File: src/rtl/sw_allocator_if.sv
// ----------------------------------------------------------------------------
// sw_allocator_if
// Purpose : Bundles the switch-allocation request/grant signals between the
//           router input ports, the output ports and the switch allocator.
// Signals :
//   sw_req    [NUM_PORTS]        per input, a flit is ready
//   req_dst   [NUM_PORTS*DST_W]  per input, requested output index
//   req_tail  [NUM_PORTS]        per input, presented flit ends its packet
//   out_ready [NUM_PORTS]        per output, downstream can accept a flit
//   grant     [NUM_PORTS]        per input, flit transferred this cycle
//   xbar_sel  [NUM_PORTS*DST_W]  per output, selected input index
//   xbar_vld  [NUM_PORTS]        per output, crossbar drives a valid flit
//   err_dst                      sticky out-of-range destination flag
// Modports: master drives requests and readiness, slave is the allocator.
// ----------------------------------------------------------------------------
interface sw_allocator_if #(
    parameter int NUM_PORTS = 5,
    parameter int DST_W     = 3
);
    logic [NUM_PORTS-1:0]       sw_req;
    logic [NUM_PORTS*DST_W-1:0] req_dst;
    logic [NUM_PORTS-1:0]       req_tail;
    logic [NUM_PORTS-1:0]       out_ready;
    logic [NUM_PORTS-1:0]       grant;
    logic [NUM_PORTS*DST_W-1:0] xbar_sel;
    logic [NUM_PORTS-1:0]       xbar_vld;
    logic                       err_dst;

    modport master (
        output sw_req, req_dst, req_tail, out_ready,
        input  grant, xbar_sel, xbar_vld, err_dst
    );

    modport slave (
        input  sw_req, req_dst, req_tail, out_ready,
        output grant, xbar_sel, xbar_vld, err_dst
    );
endinterface

File: src/rtl/sw_allocator.sv
// ----------------------------------------------------------------------------
// sw_allocator
// Purpose : Wormhole switch allocator for a NUM_PORTS x NUM_PORTS router.
//           Each output is either IDLE, where it arbitrates round-robin among
//           the inputs requesting it, or LOCKED to the input whose packet it
//           is currently carrying until that packet's tail flit passes.
//           Allocation is combinational (zero-cycle latency); only the lock,
//           owner, round-robin pointer and error flag are registered.
// Ports   :
//   clk   rising-edge clock
//   rst   synchronous active-high reset
//   bus   sw_allocator_if.slave (requests in, grants/crossbar control out)
// ----------------------------------------------------------------------------
module sw_allocator #(
    parameter int NUM_PORTS = 5,
    parameter int DST_W     = 3
) (
    input  logic           clk,
    input  logic           rst,
    sw_allocator_if.slave  bus
);

    typedef enum logic {
        ST_IDLE,
        ST_LOCKED
    } out_state_e;

    // Per-output registered state
    out_state_e       state_q [NUM_PORTS];
    out_state_e       state_d [NUM_PORTS];
    logic [DST_W-1:0] owner_q [NUM_PORTS];
    logic [DST_W-1:0] owner_d [NUM_PORTS];
    logic [DST_W-1:0] ptr_q   [NUM_PORTS];
    logic [DST_W-1:0] ptr_d   [NUM_PORTS];
    logic             err_q;
    logic             err_d;

    // Combinational allocation results
    logic [NUM_PORTS-1:0]       grant_w;
    logic [NUM_PORTS*DST_W-1:0] sel_w;
    logic [NUM_PORTS-1:0]       vld_w;

    // Per-output scratch used while walking the outputs
    logic [NUM_PORTS-1:0] elig;
    logic                 found;
    int                   win_idx;
    int                   scan_idx;

    always_comb begin
        // NOTE: every variable written here gets a default first, so no path
        // leaves it unassigned and no latch is inferred.
        grant_w  = '0;
        sel_w    = '0;
        vld_w    = '0;
        state_d  = state_q;
        owner_d  = owner_q;
        ptr_d    = ptr_q;
        err_d    = err_q;
        elig     = '0;
        found    = 1'b0;
        win_idx  = 0;
        scan_idx = 0;

        // An out-of-range destination never matches any output below, so it
        // is never granted; it only raises the sticky error flag.
        for (int i = 0; i < NUM_PORTS; i++) begin
            if (bus.sw_req[i] && (int'(bus.req_dst[i*DST_W +: DST_W]) >= NUM_PORTS)) begin
                err_d = 1'b1;
            end
        end

        if (!rst) begin
            for (int o = 0; o < NUM_PORTS; o++) begin
                for (int i = 0; i < NUM_PORTS; i++) begin
                    elig[i] = bus.sw_req[i] && (bus.req_dst[i*DST_W +: DST_W] == DST_W'(o));
                end
                found   = 1'b0;
                win_idx = 0;

                // Without downstream readiness the output neither grants nor
                // commits to a new owner; its state simply holds.
                if (bus.out_ready[o]) begin
                    if (state_q[o] == ST_LOCKED) begin
                        if (elig[int'(owner_q[o])]) begin
                            found   = 1'b1;
                            win_idx = int'(owner_q[o]);
                        end
                    end else begin
                        for (int k = 0; k < NUM_PORTS; k++) begin
                            scan_idx = int'(ptr_q[o]) + k;
                            if (scan_idx >= NUM_PORTS) begin
                                scan_idx = scan_idx - NUM_PORTS;
                            end
                            if (!found && elig[scan_idx]) begin
                                found   = 1'b1;
                                win_idx = scan_idx;
                            end
                        end
                    end
                end

                if (found) begin
                    // Each input targets one output, so at most one output can
                    // set any given grant bit.
                    grant_w[win_idx]            = 1'b1;
                    vld_w[o]                    = 1'b1;
                    sel_w[o*DST_W +: DST_W]     = DST_W'(win_idx);
                    if (bus.req_tail[win_idx]) begin
                        // Packet done: release and move priority past the winner.
                        state_d[o] = ST_IDLE;
                        ptr_d[o]   = (win_idx == NUM_PORTS - 1) ? '0 : DST_W'(win_idx + 1);
                    end else begin
                        state_d[o] = ST_LOCKED;
                        owner_d[o] = DST_W'(win_idx);
                    end
                end
            end
        end
    end

    always_ff @(posedge clk) begin
        // NOTE: sequential state uses non-blocking assignments so every
        // register samples its pre-edge value regardless of statement order.
        if (rst) begin
            for (int o = 0; o < NUM_PORTS; o++) begin
                state_q[o] <= ST_IDLE;
                owner_q[o] <= '0;
                ptr_q[o]   <= '0;
            end
            err_q <= 1'b0;
        end else begin
            state_q <= state_d;
            owner_q <= owner_d;
            ptr_q   <= ptr_d;
            err_q   <= err_d;
        end
    end

    assign bus.grant    = grant_w;
    assign bus.xbar_sel = sel_w;
    assign bus.xbar_vld = vld_w;
    assign bus.err_dst  = err_q;

endmodule

File: src/flat_wrapper.sv
// flat-port wrapper written by rule: the top's interface ports become plain ports
module sw_allocator_flat 
#(
    parameter int NUM_PORTS = 5,
    parameter int DST_W     = 3
)
  (clk, rst, bus_sw_req, bus_req_dst, bus_req_tail, bus_out_ready, bus_grant, bus_xbar_sel, bus_xbar_vld, bus_err_dst);
  sw_allocator_if #(.NUM_PORTS(NUM_PORTS), .DST_W(DST_W)) bus_i ();
  input  logic clk;
  input  logic rst;
  input wire logic [$bits(bus_i.sw_req)-1:0] bus_sw_req;
  input wire logic [$bits(bus_i.req_dst)-1:0] bus_req_dst;
  input wire logic [$bits(bus_i.req_tail)-1:0] bus_req_tail;
  input wire logic [$bits(bus_i.out_ready)-1:0] bus_out_ready;
  output wire logic [$bits(bus_i.grant)-1:0] bus_grant;
  output wire logic [$bits(bus_i.xbar_sel)-1:0] bus_xbar_sel;
  output wire logic [$bits(bus_i.xbar_vld)-1:0] bus_xbar_vld;
  output wire logic [$bits(bus_i.err_dst)-1:0] bus_err_dst;
  assign bus_i.sw_req = bus_sw_req;
  assign bus_i.req_dst = bus_req_dst;
  assign bus_i.req_tail = bus_req_tail;
  assign bus_i.out_ready = bus_out_ready;
  assign bus_grant = bus_i.grant;
  assign bus_xbar_sel = bus_i.xbar_sel;
  assign bus_xbar_vld = bus_i.xbar_vld;
  assign bus_err_dst = bus_i.err_dst;
  sw_allocator #(.NUM_PORTS(NUM_PORTS), .DST_W(DST_W)) u_core (.clk(clk), .rst(rst), .bus(bus_i));
endmodule
File: config.mk
export PLATFORM = asap7
export DESIGN_NAME = sw_allocator_flat
export DESIGN_NICKNAME = d
export VERILOG_FILES = /design/src/rtl/sw_allocator_if.sv /design/src/rtl/sw_allocator.sv /design/src/flat_wrapper.sv
export SDC_FILE = /design/constraint.sdc
export NUM_CORES = 1
export LEC_CHECK = 0
export CAP_MARGIN = 15
export CORE_MARGIN = 1
export CORE_UTILIZATION = 56
export CORNER = BC
export CTS_BUF_LIST = BUFx16f_ASAP7_75t_R
export DETAILED_ROUTE_END_ITERATION = 6
export DONT_BUFFER_PORTS = 1
export GPL_TIMING_DRIVEN = 0
export PLACE_DENSITY = 0.76
export REMOVE_ABC_BUFFERS = 1
export SLEW_MARGIN = 10
export SYNTH_ARGS = -nofsm -noshare
export SYNTH_HDL_FRONTEND = slang
export SYNTH_SLANG_ARGS = --single-unit
File: constraint.sdc
# times in ps, capacitances in fF
create_clock -name clk -period 790 [get_ports clk]
set_input_delay 0 -clock clk [delete_from_list [all_inputs] [get_ports clk]]
set_output_delay 0 -clock clk [all_outputs]
set_load 2 [all_outputs]
# --- Word-level counts from Yosys, hierarchy flattened ---
# Cells that the tools add are included.
totals:
  output_inout_bits: 26
  input_bits: 32
  word_cells: 658
  regBits: 36
op_classes:
  addsub: 50
  reduce_logical: 91
  bitwise_logic: 9
  magnitude_cmp: 70
  n_mux: 397
  eq_ne: 25
ops:
  columns: ["operator", "n"]
  rows:
  - ["$mux W32", 140]
  - ["$lt A32 B5 Y1 const B", 30]
  - ["$ge A32 B4 Y1 const B", 20]
  - ["$sub A32 B4 Y32 const B", 20]
  - ["$mux W1", 190]
  - ["$eq A32 B4 Y1 const B", 5]
  - ["$ge A32 B1 Y1 const B", 5]
  - ["$bmux W1 S3", 35]
  - ["$logic_and A1 B1 Y1", 55]
  - ["$mux W5", 11]
  - ["$mux W3", 15]
  - ["$add A3 B2 Y4 const B", 10]
  - ["$eq A3 B2 Y1 const B", 10]
  - ["$ge A3 B3 Y1 const B", 10]
  - ["$add A3 B1 Y4 const B", 5]
  - ["$add A3 B3 Y4 const B", 5]
  - ["$logic_not A1 Y1", 20]
  - ["$lt A3 B4 Y1 const B", 5]
  - ["$or A5 B5 Y5", 4]
  - ["$reduce_and A2 Y1", 10]
  - ["$sub A3 B3 Y4 const B", 5]
  - ["$add A3 B2 Y3 const B", 5]
  - ["$demux W1 S3", 5]
  - ["$eq A3 B1 Y1 const B", 5]
  - ["5 further kinds", 17]

# --- Logic depth before layout (Yosys ltp) ---
# Gate-level depths: netlist (run 1).
logic_depth:
  word_depth: 54
  mapped_depth: 15
  depth_no_buf: 12

# --- Worst setup path after synthesis (run 1) ---
# OpenSTA, ideal clock, no wires.
synth_timing:
  kind: "flip-flop to flip-flop"
  from: "reg u_core.ptr_q[11] in the netlist's numbering"
  to: "reg u_core.ptr_q[10] in the netlist's numbering"
  arrival_time_ps: 346.1
  required_time_ps: 779.9
  synth_period_minus_slack_ps: 356.2
  setup_ps: 10.1
  path_buffers: 0
  stages_incl_launch_ff: 13
  setup_slack_ps: 433.8
  cell_sequence: "DFFHQNx1 INVx1 AND2x2 OA21x2 AO32x1 OAI21x1 AND4x2 AO221x1 AO21x2 AO211x2 OAI21x1 OR4x1 OA211x2"
synth_via:
  elab_chain_cells: 40
  elab_cells_between_ends: 92
  classes_between: "add/sub (10); order compare (5); eq/ne (1); mux (67); reduce/logical (9)"
synth_rtl:
  columns: ["element", "line_no", "source"]
  rows:
  - ["start: declaration", "sw_allocator.sv:33", "logic [DST_W-1:0] ptr_q [NUM_PORTS];"]
  - ["start signal: assignment", "sw_allocator.sv:134", "ptr_q <= ptr_d;"]
  - ["parallel branches: the longest is 40 deep, another holds $sub A32 B4 Y32", null, null]
# Several ways; the timed one is not identified. The select of a mux whose other input is x is not followed.
# A chain may end at the register's enable or synchronous reset.

# --- Worst setup path after layout (run 1) ---
layout_timing:
  from: "reg u_core.ptr_q[1] in the netlist's numbering"
  to: "out bus_grant[1]"
layout_via:
  elab_chain_cells: 43
  elab_cells_between_ends: 93
  classes_between: "add/sub (9); order compare (7); mux (67); bitwise (1); reduce/logical (9)"
layout_rtl:
  columns: ["element", "line_no", "source"]
  rows:
  - ["parallel branches: the longest is 41 deep, another holds $sub A32 B4 Y32", null, null]
  - ["$mux W5 *", "sw_allocator.sv:102", "if (found) begin"]
  - ["$mux W5 *", "sw_allocator.sv:72", "if (!rst) begin"]
  - ["end: declaration", "flat_wrapper.sv:15", "output wire logic [$bits(bus_i.grant)-1:0] bus_grant;"]
# Every way passes the cells marked *. The select of a mux whose other input is x is not followed.

==> metrics.txt, run 1 <==
status completed; crit-path leading delay family simple AND/OR/NAND/NOR gates; Sequential Area 10.5 um^2; Die Ht 16.2 um; total power 1160 uW; io pins 58; Netlist cell types 55; Crit path arrival time 469 ps; Max FO, Critical Path 26; hpwl dp 2.27 mm; share of post-route cells with drive strength above 1 0.302; # diodes 0; Crit-path slowest cell DFFHQNx1; top_reg_cell synth DFFHQNx1; average cell area after synthesis 0.109 um^2; Worst-Margin Slew 207 ps; chip width 16.2 um; Overall Global Routing Usage 0.132; multi-input logic area 92.6 um^2; Sink Count 36; critical path class reg -> out; Row Count 52; fmax 2130 MHz; M4 WL 458 um; asr flop ratio synth 0; I/O Buffers 0; clock skew 1.46 ps; nets@finish 1,022; Num CTS Buffers 5; post-synthesis cell count 1,035; Post-CTS Setup Bufs 0; layout filler cell count 1,122; largest net degree at the start of global routing 40; post-route setup TNS 0 ps; initial DRC count 321; R2R Setup Slk 331 ps; crit-path max cell delay 101 ps; Final setup viols 0; synthesized area 113 um^2; commonest cells after routing, fill and taps aside NAND2x1, INVx1, AND2x2; # DRC 0; routed vias 10,400; Seq cells post-synth 36; first-pass GRT wire length 4.53 mm; Worst slew margin 0.352; CTS tree built; sequential area share after synthesis 0.0931; Crit path required time 790 ps; Resized cells post-CTS 0; M3 Routed Length 1.41 mm; RSZ-0062 raised after global routing no; Slew Viols, Final 0; M2 Wirelength 1.02 mm; Clock transition at path regs 9 ps; drt via density 9.50; drt first pass iters 6; CORE AREA 199 um^2; final WL 2.99 mm; per-cell routed wire length 2.73 um; Die ar. 262 um^2; total gr overflow 0; CP Buf/Inv Count 2; peak supply drop 2.54 mV; Hold Crit Class in -> reg; Period minus WS final 469 ps; Max H-tree Level 2; PwrDens 10,300 nW/um^2; CP endpoint kind output pin; CP dominant cell by count INVx1; clock root cell BUFx16f; vias in the first global route 8,754; commonest non-fill, non-tap cell in the layout NAND2x1; Max Cap Viol 0; Clock Latency Late Sink 33 ps; Pleak 0.0782 uW; Layout Area Growth over Synthesis -0.168%; post-layout util 0.567; RePlAce Congestion 0.646; Critical Path Start Type flop; CTS max path bufs 2; Final ANT Viol Nets 0; initial core utilization 0.568; crit path cell chain INVx1 > NAND2x1 > OA21x2 > OA22x2 > AO32x1 > AO21x1 > AND5x1 > OR3x2 > INVx1 > AO222x2 > OR3x1 > AND2x2; Final Cycle Share 0.594; Ys Warns 1; Final Hold Fails 0
==> per-stage QoR <==
| stage | hold slack [ps] | cells | setup WS (ps) | cell area, um^2 |
|---|---|---|---|---|
| detailed placement | 1.42 | 1076 | 343 | 110 |
| floorplan | -5.27 | 972 | 385 | 107 |
| finish | 1.66 | 1095 | 321 | 113 |
| CTS | 0.436 | 1095 | 327 | 113 |
| global route | 2.08 | 1095 | 311 | 113 |
| global placement | 2.23 | 1076 | 347 | 110 |
==> worst paths after layout <==
kind	cells after the start	to	from
worst max register to register	12	u_core.ptr_q[1]	u_core.ptr_q[1]
worst min register to register	1	u_core.state_q[1]	u_core.state_q[1]
worst min-delay path	4	u_core.owner_q[8]	bus_req_tail[2]
worst max-delay path	12	bus_grant[1]	u_core.ptr_q[1]
==> cell usage after synthesis (13+ instances only) <==
library cell	count	share of area
OR2x2	26	0.020
AO32x1	23	0.024
DFFHQNx1	36	0.093
OR5x1	13	0.013
AND5x1	15	0.016
AO31x2	13	0.027
NAND2x1	86	0.067
AO221x1	15	0.019
OR4x1	41	0.037
OA211x2	37	0.038
AND3x1	64	0.050
AOI21x1	33	0.034
OA21x2	49	0.044
NOR2x1	61	0.047
AOI211x1	13	0.020
AO21x1	71	0.055
AND4x1	35	0.032
BUFx2	36	0.023
INVx1	76	0.029
OAI21x1	21	0.022
AND2x2	76	0.059
OR3x1	42	0.033
==> worst reg2reg max path, stage by stage, from the launching register on <==
cell	delay, ps
DFFHQNx1	94
INVx1	75
NAND2x1	22
OA211x2	33
AO221x1	27
AND2x2	20
OR5x1	31
AND5x1	26
OR3x2	37
AOI22x1	16
OA222x2	37
AOI221x1	16
AOI211x1	13
==> registers in the layout, summed over array words and instances, names as in the netlist <==
register / flops
u_core.bus.err_dst: 1
u_core.owner_q: 15
u_core.ptr_q: 15
u_core.state_q: 5
==> cell families (layout without fill, tap and decap cells) <==
kind of cell	Yosys count	count (layout)	share of synthesized area
AO/OA/AOI/OAI	329	329	0.368
XOR/XNOR	14	14	0.0199
buffers and inverters	148	104	0.0861
flip-flops	36	36	0.0931
adder cells (fa/ha/maj)	2	2	0.00233
AND/OR/NAND/NOR	506	506	0.431
==> area by class of cell <==
class,instances,area share
Multi-Input combinational cell,851,0.822
Sequential cell,36,0.0932
Inverter,85,0.0347
Tap cell,104,0.0269
Clock buffer,5,0.0142
Timing Repair Buffer,11,0.00712
Clock inverter,3,0.00155
==> per-layer routing <==
layer	GRT usage	part of all wire	vias to the layer above
M7	0	0	-
M4	0.0360	0.15	95
M2	0.317	0.34	5539
M5	0.0310	0.033	0
M6	0	0	0
M3	0.258	0.47	962
M1	-	-	3805
==> what timing repair did <==
action / CTS / global route
endpoints found under the setup margin: 0 / 0
hold buffers: 11 / 0
endpoints found under the hold margin: 27 / 0
==> power by group <==
part	leakage (uW)	internal [uW]	switching, uW	total (uW)
sequential	0.00590	104	63.7	168
combinational	0.0706	411	494	905
clock	0.00173	58.8	32.6	91.5
total	0.0782	574	591	1160
Note: power is estimated with default switching activity, not from simulation.
==> inputs of run 2 (changes only) <==
--- a/config.mk
+++ b/config.mk
@@ -5,6 +5,7 @@
 export SDC_FILE = /design/constraint.sdc
 export NUM_CORES = 1
 export LEC_CHECK = 0
+export ABC_AREA = 1
 export CAP_MARGIN = 15
 export CORE_MARGIN = 1
 export CORE_UTILIZATION = 56
@@ -13,7 +14,7 @@
 export DETAILED_ROUTE_END_ITERATION = 6
 export DONT_BUFFER_PORTS = 1
 export GPL_TIMING_DRIVEN = 0
-export PLACE_DENSITY = 0.76
+export PLACE_DENSITY = 0.79
 export REMOVE_ABC_BUFFERS = 1
 export SLEW_MARGIN = 10
 export SYNTH_ARGS = -nofsm -noshare
==> constraint.sdc (replaced) <==
# times in ps, capacitances in fF
create_clock -name clk -period 410 [get_ports clk]
set_input_delay 0 -clock clk [delete_from_list [all_inputs] [get_ports clk]]
set_output_delay 0 -clock clk [all_outputs]
set_load 2 [all_outputs]
==> run 2 against run 1 <==
  * Setup slack worse by 310 ps
  * Largest power group unchanged
  * Non-clock buffer count is 5 higher
  * Sequential power is 45% higher
  * Critical endpoint is now u_core.ptr_q[2]
  * Synthesized cell count up 18%
  * Global-route usage is 1.9 points lower
  * Total power increased by 120%
  * Via count decreased by 8.3%
  * Design area rose by 11%
  * Largest cell class unchanged
==> metrics.txt, run 2 <==
vias in the first global route 8,797; Crit path arrival time 416 ps; Reg2Reg Depth 20; Ys Warns 1; most frequent cell after synthesis NAND2x1; routed vias 9,536; layout filler cell count 1,159; Max Cap Viol 0; PnR worst setup slack 15.2 ps; post-synthesis cell count 1,220; sequential area share after synthesis 0.0865; Worst-Margin Slew 163 ps; Hold Path Sink u_core.ptr_q[11]; Synth area leader NAND2x1; average cell area after synthesis 0.0995 um^2; M3 Routed Length 1.38 mm; CTS tree built; Logic pwr share 0.835; drt first pass iters 4; # diodes 0; initial DRC count 127; commonest non-fill, non-tap cell in the layout NAND2x1; reg2reg start u_core.ptr_q[2]; Max FO, Critical Path 7; Layout Area Growth over Synthesis 2.68%; RR Endpoint u_core.ptr_q[2]; commonest cells in the netlist NAND2x1, INVx1, NOR2x1; top layer in use M5; multi-input logic area 97.8 um^2; top flop regs u_core.owner_q: 15 flops, u_core.ptr_q: 15 flops, u_core.state_q: 5 flops; Int Pwr 997 uW; Crit path required time 432 ps; final WL 2.60 mm; clock skew 1.81 ps; Worst slew margin 0.492; share of post-route cells with drive strength above 1 0.145; top_reg_cell synth DFFHQNx1; asr flop ratio synth 0; Yosys top cell area share 0.155; Max H-tree Level 2; Period minus WS final 395 ps; top cells by area, synth NAND2x1, NOR2x1, OAI21x1; I/O Buffers 0; Num CTS Buffers 5; pre-CTS setup slack 3.74 ps; M2 Wirelength 900 um; hpwl dp 2.14 mm; chip width 16.7 um; post-layout util 0.582; critical path class reg -> reg; Final Hold Fails 0; Row Count 54; hold path startpoint bus_out_ready[1]; WHS Path Cells 4; M4 WL 246 um; Pleak 0.0837 uW; Die ar. 280 um^2; first-pass GRT wire length 4.19 mm; total gr overflow 0; initial core utilization 0.567; CTS max path bufs 2; status completed; Sw Share 0.604; io pins 58; # DRC 0; fmax 2530 MHz; CORE AREA 214 um^2; sw power 1520 uW; Final ANT Viol Nets 0; Clock Latency Late Sink 31 ps; R2R Setup Slk 15 ps; Final setup viols 0; clock root cell BUFx16f; commonest cells after routing, fill and taps aside NAND2x1, NOR2x1, INVx1; peak supply drop 5.60 mV; Clock transition at path regs 8 ps; Seq cells post-synth 36; Clock power frac 0.068; Sink Count 36; per-cell routed wire length 1.98 um; Critical Path Start Type flop; largest net degree at the start of global routing 32; hold slack 0.892 ps; RSZ-0062 raised after global routing no; nets@finish 1,240; RePlAce Congestion 0.612; CP endpoint kind flop; Seq pwr share 0.097; Hold Crit Class in -> reg; Overall Global Routing Usage 0.113; PwrDens 20,200 nW/um^2; drt via density 7.25; Sequential Area 10.6 um^2; post-route setup TNS 0 ps; synthesized area 121 um^2; Slew Viols, Final 0; Netlist cell types 39; Die Ht 16.7 um; Final Cycle Share 0.963
-- run 2: how the worst max path moves through the flow --
| stage | from | endpoint | slack [ps] | cells past startpoint |
|---|---|---|---|---|
| floorplan | u_core.ptr_q[2] | u_core.ptr_q[2] | 34 | 19 |
| global placement | u_core.ptr_q[2] | u_core.ptr_q[2] | 9 | 20 |
| detailed placement | u_core.ptr_q[0] | u_core.ptr_q[2] | 4 | 20 |
| CTS | u_core.ptr_q[13] | bus_grant[0] | 3 | 15 |
| global route | u_core.ptr_q[11] | bus_grant[0] | 0.6 | 16 |
| finish | u_core.ptr_q[2] | u_core.ptr_q[2] | 15 | 20 |
-- run 2: area by class of cell --
cell class	count	area share
multi-input combinational	932	0.785
sequential	36	0.0854
inverter	217	0.0808
tap	108	0.0253
clock buffer	5	0.0129
timing repair buffer	16	0.00994
clock inverter	2	0.000936
-- run 2: cell families (layout without fill, tap and decap cells) --
group,count (synthesis),count (layout),synth area share
AOI/OAI and AO/OA,329,329,0.306
and+or+nand+nor,591,591,0.483
xor gates and xnor gates,12,12,0.0160
buffers and inverters,252,240,0.109
DFF,36,36,0.0865
-- run 2: timing repair --
| action | CTS | global route |
|---|---|---|
| endpoints found under the setup margin | 0 | 22 |
| hold buffers | 11 | 0 |
| resized for setup | 0 | 15 |
| setup buffers | 0 | 5 |
| hold endpoints to repair | 32 | 0 |
-- run 2: metal layers --
layer  GRT usage  vias up
M7             0        -
M6             0        0
M5        0.0210        0
M4        0.0219       68
M3         0.255      505
M2         0.245     5101
M1             -     3862
-- run 2: through the flow --
stage	instances	total power, uW	cell area, um^2
final	1316	2520	125
after floorplan	1185	2130	118
after CTS	1311	2490	124
after global routing	1316	2610	125
after detailed placement	1293	2310	121
after global placement	1293	2290	121
-- run 2: power by group through the flow --
stage | clock network (uW) | registers, uW | logic (uW)
after floorplan | 0 | 237 | 1890
after global placement | 0 | 242 | 2050
after detailed placement | 0 | 243 | 2060
after CTS | 172 | 240 | 2080
after global routing | 177 | 246 | 2190
final | 172 | 243 | 2100
-- run 2: worst max-delay path, cell delays in order, from the launching register on --
cell	delay, ps
DFFHQNx2	57
INVx4	15
NAND2x2	14
NAND2x1	19
AND2x2	27
INVx2	13
OAI21x1	11
NAND2x1	10
AOI21x1	20
NAND2x2	25
NOR2x2	13
NAND2x1	12
NAND2x1	9
OAI21x1	14
AOI21x1	23
OAI21x1	19
NOR2x2	13
OAI21x1	13
AOI21x1	17
AND2x2	27
NOR2x2	7
==> inputs of run 3 (changes only) <==
--- a/config.mk
+++ b/config.mk
@@ -5,7 +5,6 @@
 export SDC_FILE = /design/constraint.sdc
 export NUM_CORES = 1
 export LEC_CHECK = 0
-export ABC_AREA = 1
 export CAP_MARGIN = 15
 export CORE_MARGIN = 1
 export CORE_UTILIZATION = 56
==> run 3 against run 2 <==
  * Critical path depth down 8
  * Design area down 8.5%
  * Hold slack better by 0.74 ps
  * Fmax down 2.2%
  * Non-clock buffer count up 9
  * Register-to-register slack worse by 7 ps
  * Clock power about the same
  * Critical endpoint is now bus_grant[1]
==> metrics.txt, run 3 (same netlist as run 1, synthesis figures left out) <==
io pins 58; Layout Area Growth over Synthesis 1.13%; crit-path max cell delay 78 ps; pre-CTS setup slack -32.0 ps; total gr overflow 0; chip width 16.2 um; Period minus WS final 404 ps; critical path class reg -> out; final WL 2.98 mm; Worst-Margin Slew 201 ps; Final setup viols 0; Critical Path Start Type flop; routed vias 10,300; CTS max path bufs 2; Final ANT Viol Nets 0; initial DRC count 358; PnR worst setup slack 6.28 ps; Max Cap Viol 0; Crit-path slowest cell DFFHQNx1; drt via density 9.33; # DRC 0; WHS Path Cells 4; largest net degree at the start of global routing 40; Overall Global Routing Usage 0.130; reg2reg start u_core.ptr_q[10]; total power 2260 uW; CTS tree built; crit path cell chain INVx2 > NAND2x1 > OA21x2 > OA22x2 > AO32x1 > AO21x1 > AND5x1 > OR3x2 > INVx1 > AO222x2 > OR3x1 > AND2x2; Clock transition at path regs 9 ps; Cells after DPL 1,076; RSZ-0062 raised after global routing no; hpwl dp 2.26 mm; I/O Buffers 0; Slew Viols, Final 0; Die ar. 262 um^2; commonest non-fill, non-tap cell in the layout NAND2x1; # diodes 0; status completed; post-layout util 0.574; Hold Path Sink u_core.owner_q[10]; hold path startpoint bus_req_tail[4]; Clock Latency Late Sink 33 ps; dpl cell area 110 um^2; Max H-tree Level 2; vias in the first global route 8,785; CP Buf/Inv Count 2; Worst slew margin 0.371; Sink Count 36; drt first pass iters 4; R2R Setup Slk 8 ps; peak supply drop 5.41 mV; Die Ht 16.2 um; CP endpoint kind output pin; Crit path required time 410 ps; Max FO, Critical Path 15; fmax 2480 MHz; Hold Crit Class in -> reg; Final Hold Fails 0; top flop regs u_core.owner_q: 15 flops, u_core.ptr_q: 15 flops, u_core.state_q: 5 flops; initial core utilization 0.568; Pleak 0.0802 uW; nets@finish 1,036; clock skew 1.87 ps; Post-Layout Cell Count 1,109; design area 114 um^2; Final Cycle Share 0.985; Crit path arrival time 404 ps; crit-path leading delay family simple AND/OR/NAND/NOR gates; RePlAce Congestion 0.635; Num CTS Buffers 5; share of post-route cells with drive strength above 1 0.332; CORE AREA 199 um^2; Row Count 52; PwrDens 19,800 nW/um^2; per-cell routed wire length 2.69 um; clock root cell BUFx16f; RR Endpoint u_core.owner_q[9]; first-pass GRT wire length 4.50 mm; layout filler cell count 1,156; commonest cells after routing, fill and taps aside NAND2x1, AND2x2, AO21x1; Reg2Reg Depth 13
==> run 3: changes by cell type in the layout (fill, tap and decap cells not counted), moves of 35 or more <==
cell,change
NAND2x1,-128
NOR2x1,-130
AOI21x1,-83
OA211x2,+35
OR3x1,+41
INVx1,-121
NAND3x1,-36
AND3x1,+37
OAI21x1,-96
==> run 3: how the worst max path moves through the flow <==
stage                startpoint                end  slack [ps]  cells after the start
6_report        u_core.ptr_q[0]       bus_grant[1]           6                     12
5_1_grt        u_core.ptr_q[10]  u_core.owner_q[9]         0.5                     13
4_1_cts        u_core.ptr_q[13]       bus_grant[0]         0.5                     12
3_5_place_dp    u_core.ptr_q[1]  u_core.owner_q[1]         -32                     12
3_3_place_gp    u_core.ptr_q[1]  u_core.owner_q[1]         -32                     12
2_1_floorplan   u_core.ptr_q[1]  u_core.owner_q[1]           5                     12
==> run 3: layout make-up <==
type,instances,area [um^2],area share
clock inverter,3,0.175,0.00153
clock buffer,5,1.60,0.0141
tap,104,3.03,0.0266
timing repair buffer,25,1.90,0.0166
multi-input combinational,851,92.6,0.812
inverter,85,4.02,0.0353
sequential,36,10.7,0.0937
==> run 3: metrics by stage <==
step	setup TNS, ps	hold WS, ps
CTS	0	-34.1
global placement	-302	-0.285
global route	0	1.44
finish	0	1.63
detailed placement	-341	1.12
floorplan	0	-5.27
==> run 3: worst min-delay path: cells and delay by family <==
kind	cells	cell delay (ps)
buf+inv	1	13
simple gates	3	30
==> run 3: layer usage <==
| metal | vias to the layer above | wire [um] | global-route usage |
|---|---|---|---|
| M4 | 64 | 459 | 0.0366 |
| M6 | 0 | 0 | 0 |
| M5 | 0 | 78 | 0.0253 |
| M2 | 5533 | 982 | 0.302 |
| M7 | - | 0 | 0 |
| M1 | 3833 | - | - |
| M3 | 919 | 1460 | 0.265 |
==> run 3: timing repair <==
| item | CTS | global route |
|---|---|---|
| gates cloned | 0 | 0 |
| endpoints found under the hold margin | 27 | 15 |
| hold buffers | 22 | 2 |
| endpoints found under the setup margin | 20 | 24 |
| resized for setup | 9 | 13 |
| setup buffers | 0 | 1 |
==> run 3: power breakdown <==
group | total (uW) | leakage [uW] | switching (uW) | internal (uW)
clock network | 175 | 0.00173 | 61.5 | 113
registers | 323 | 0.00647 | 117 | 205
logic | 1760 | 0.0720 | 962 | 797
total | 2260 | 0.0802 | 1140 | 1120
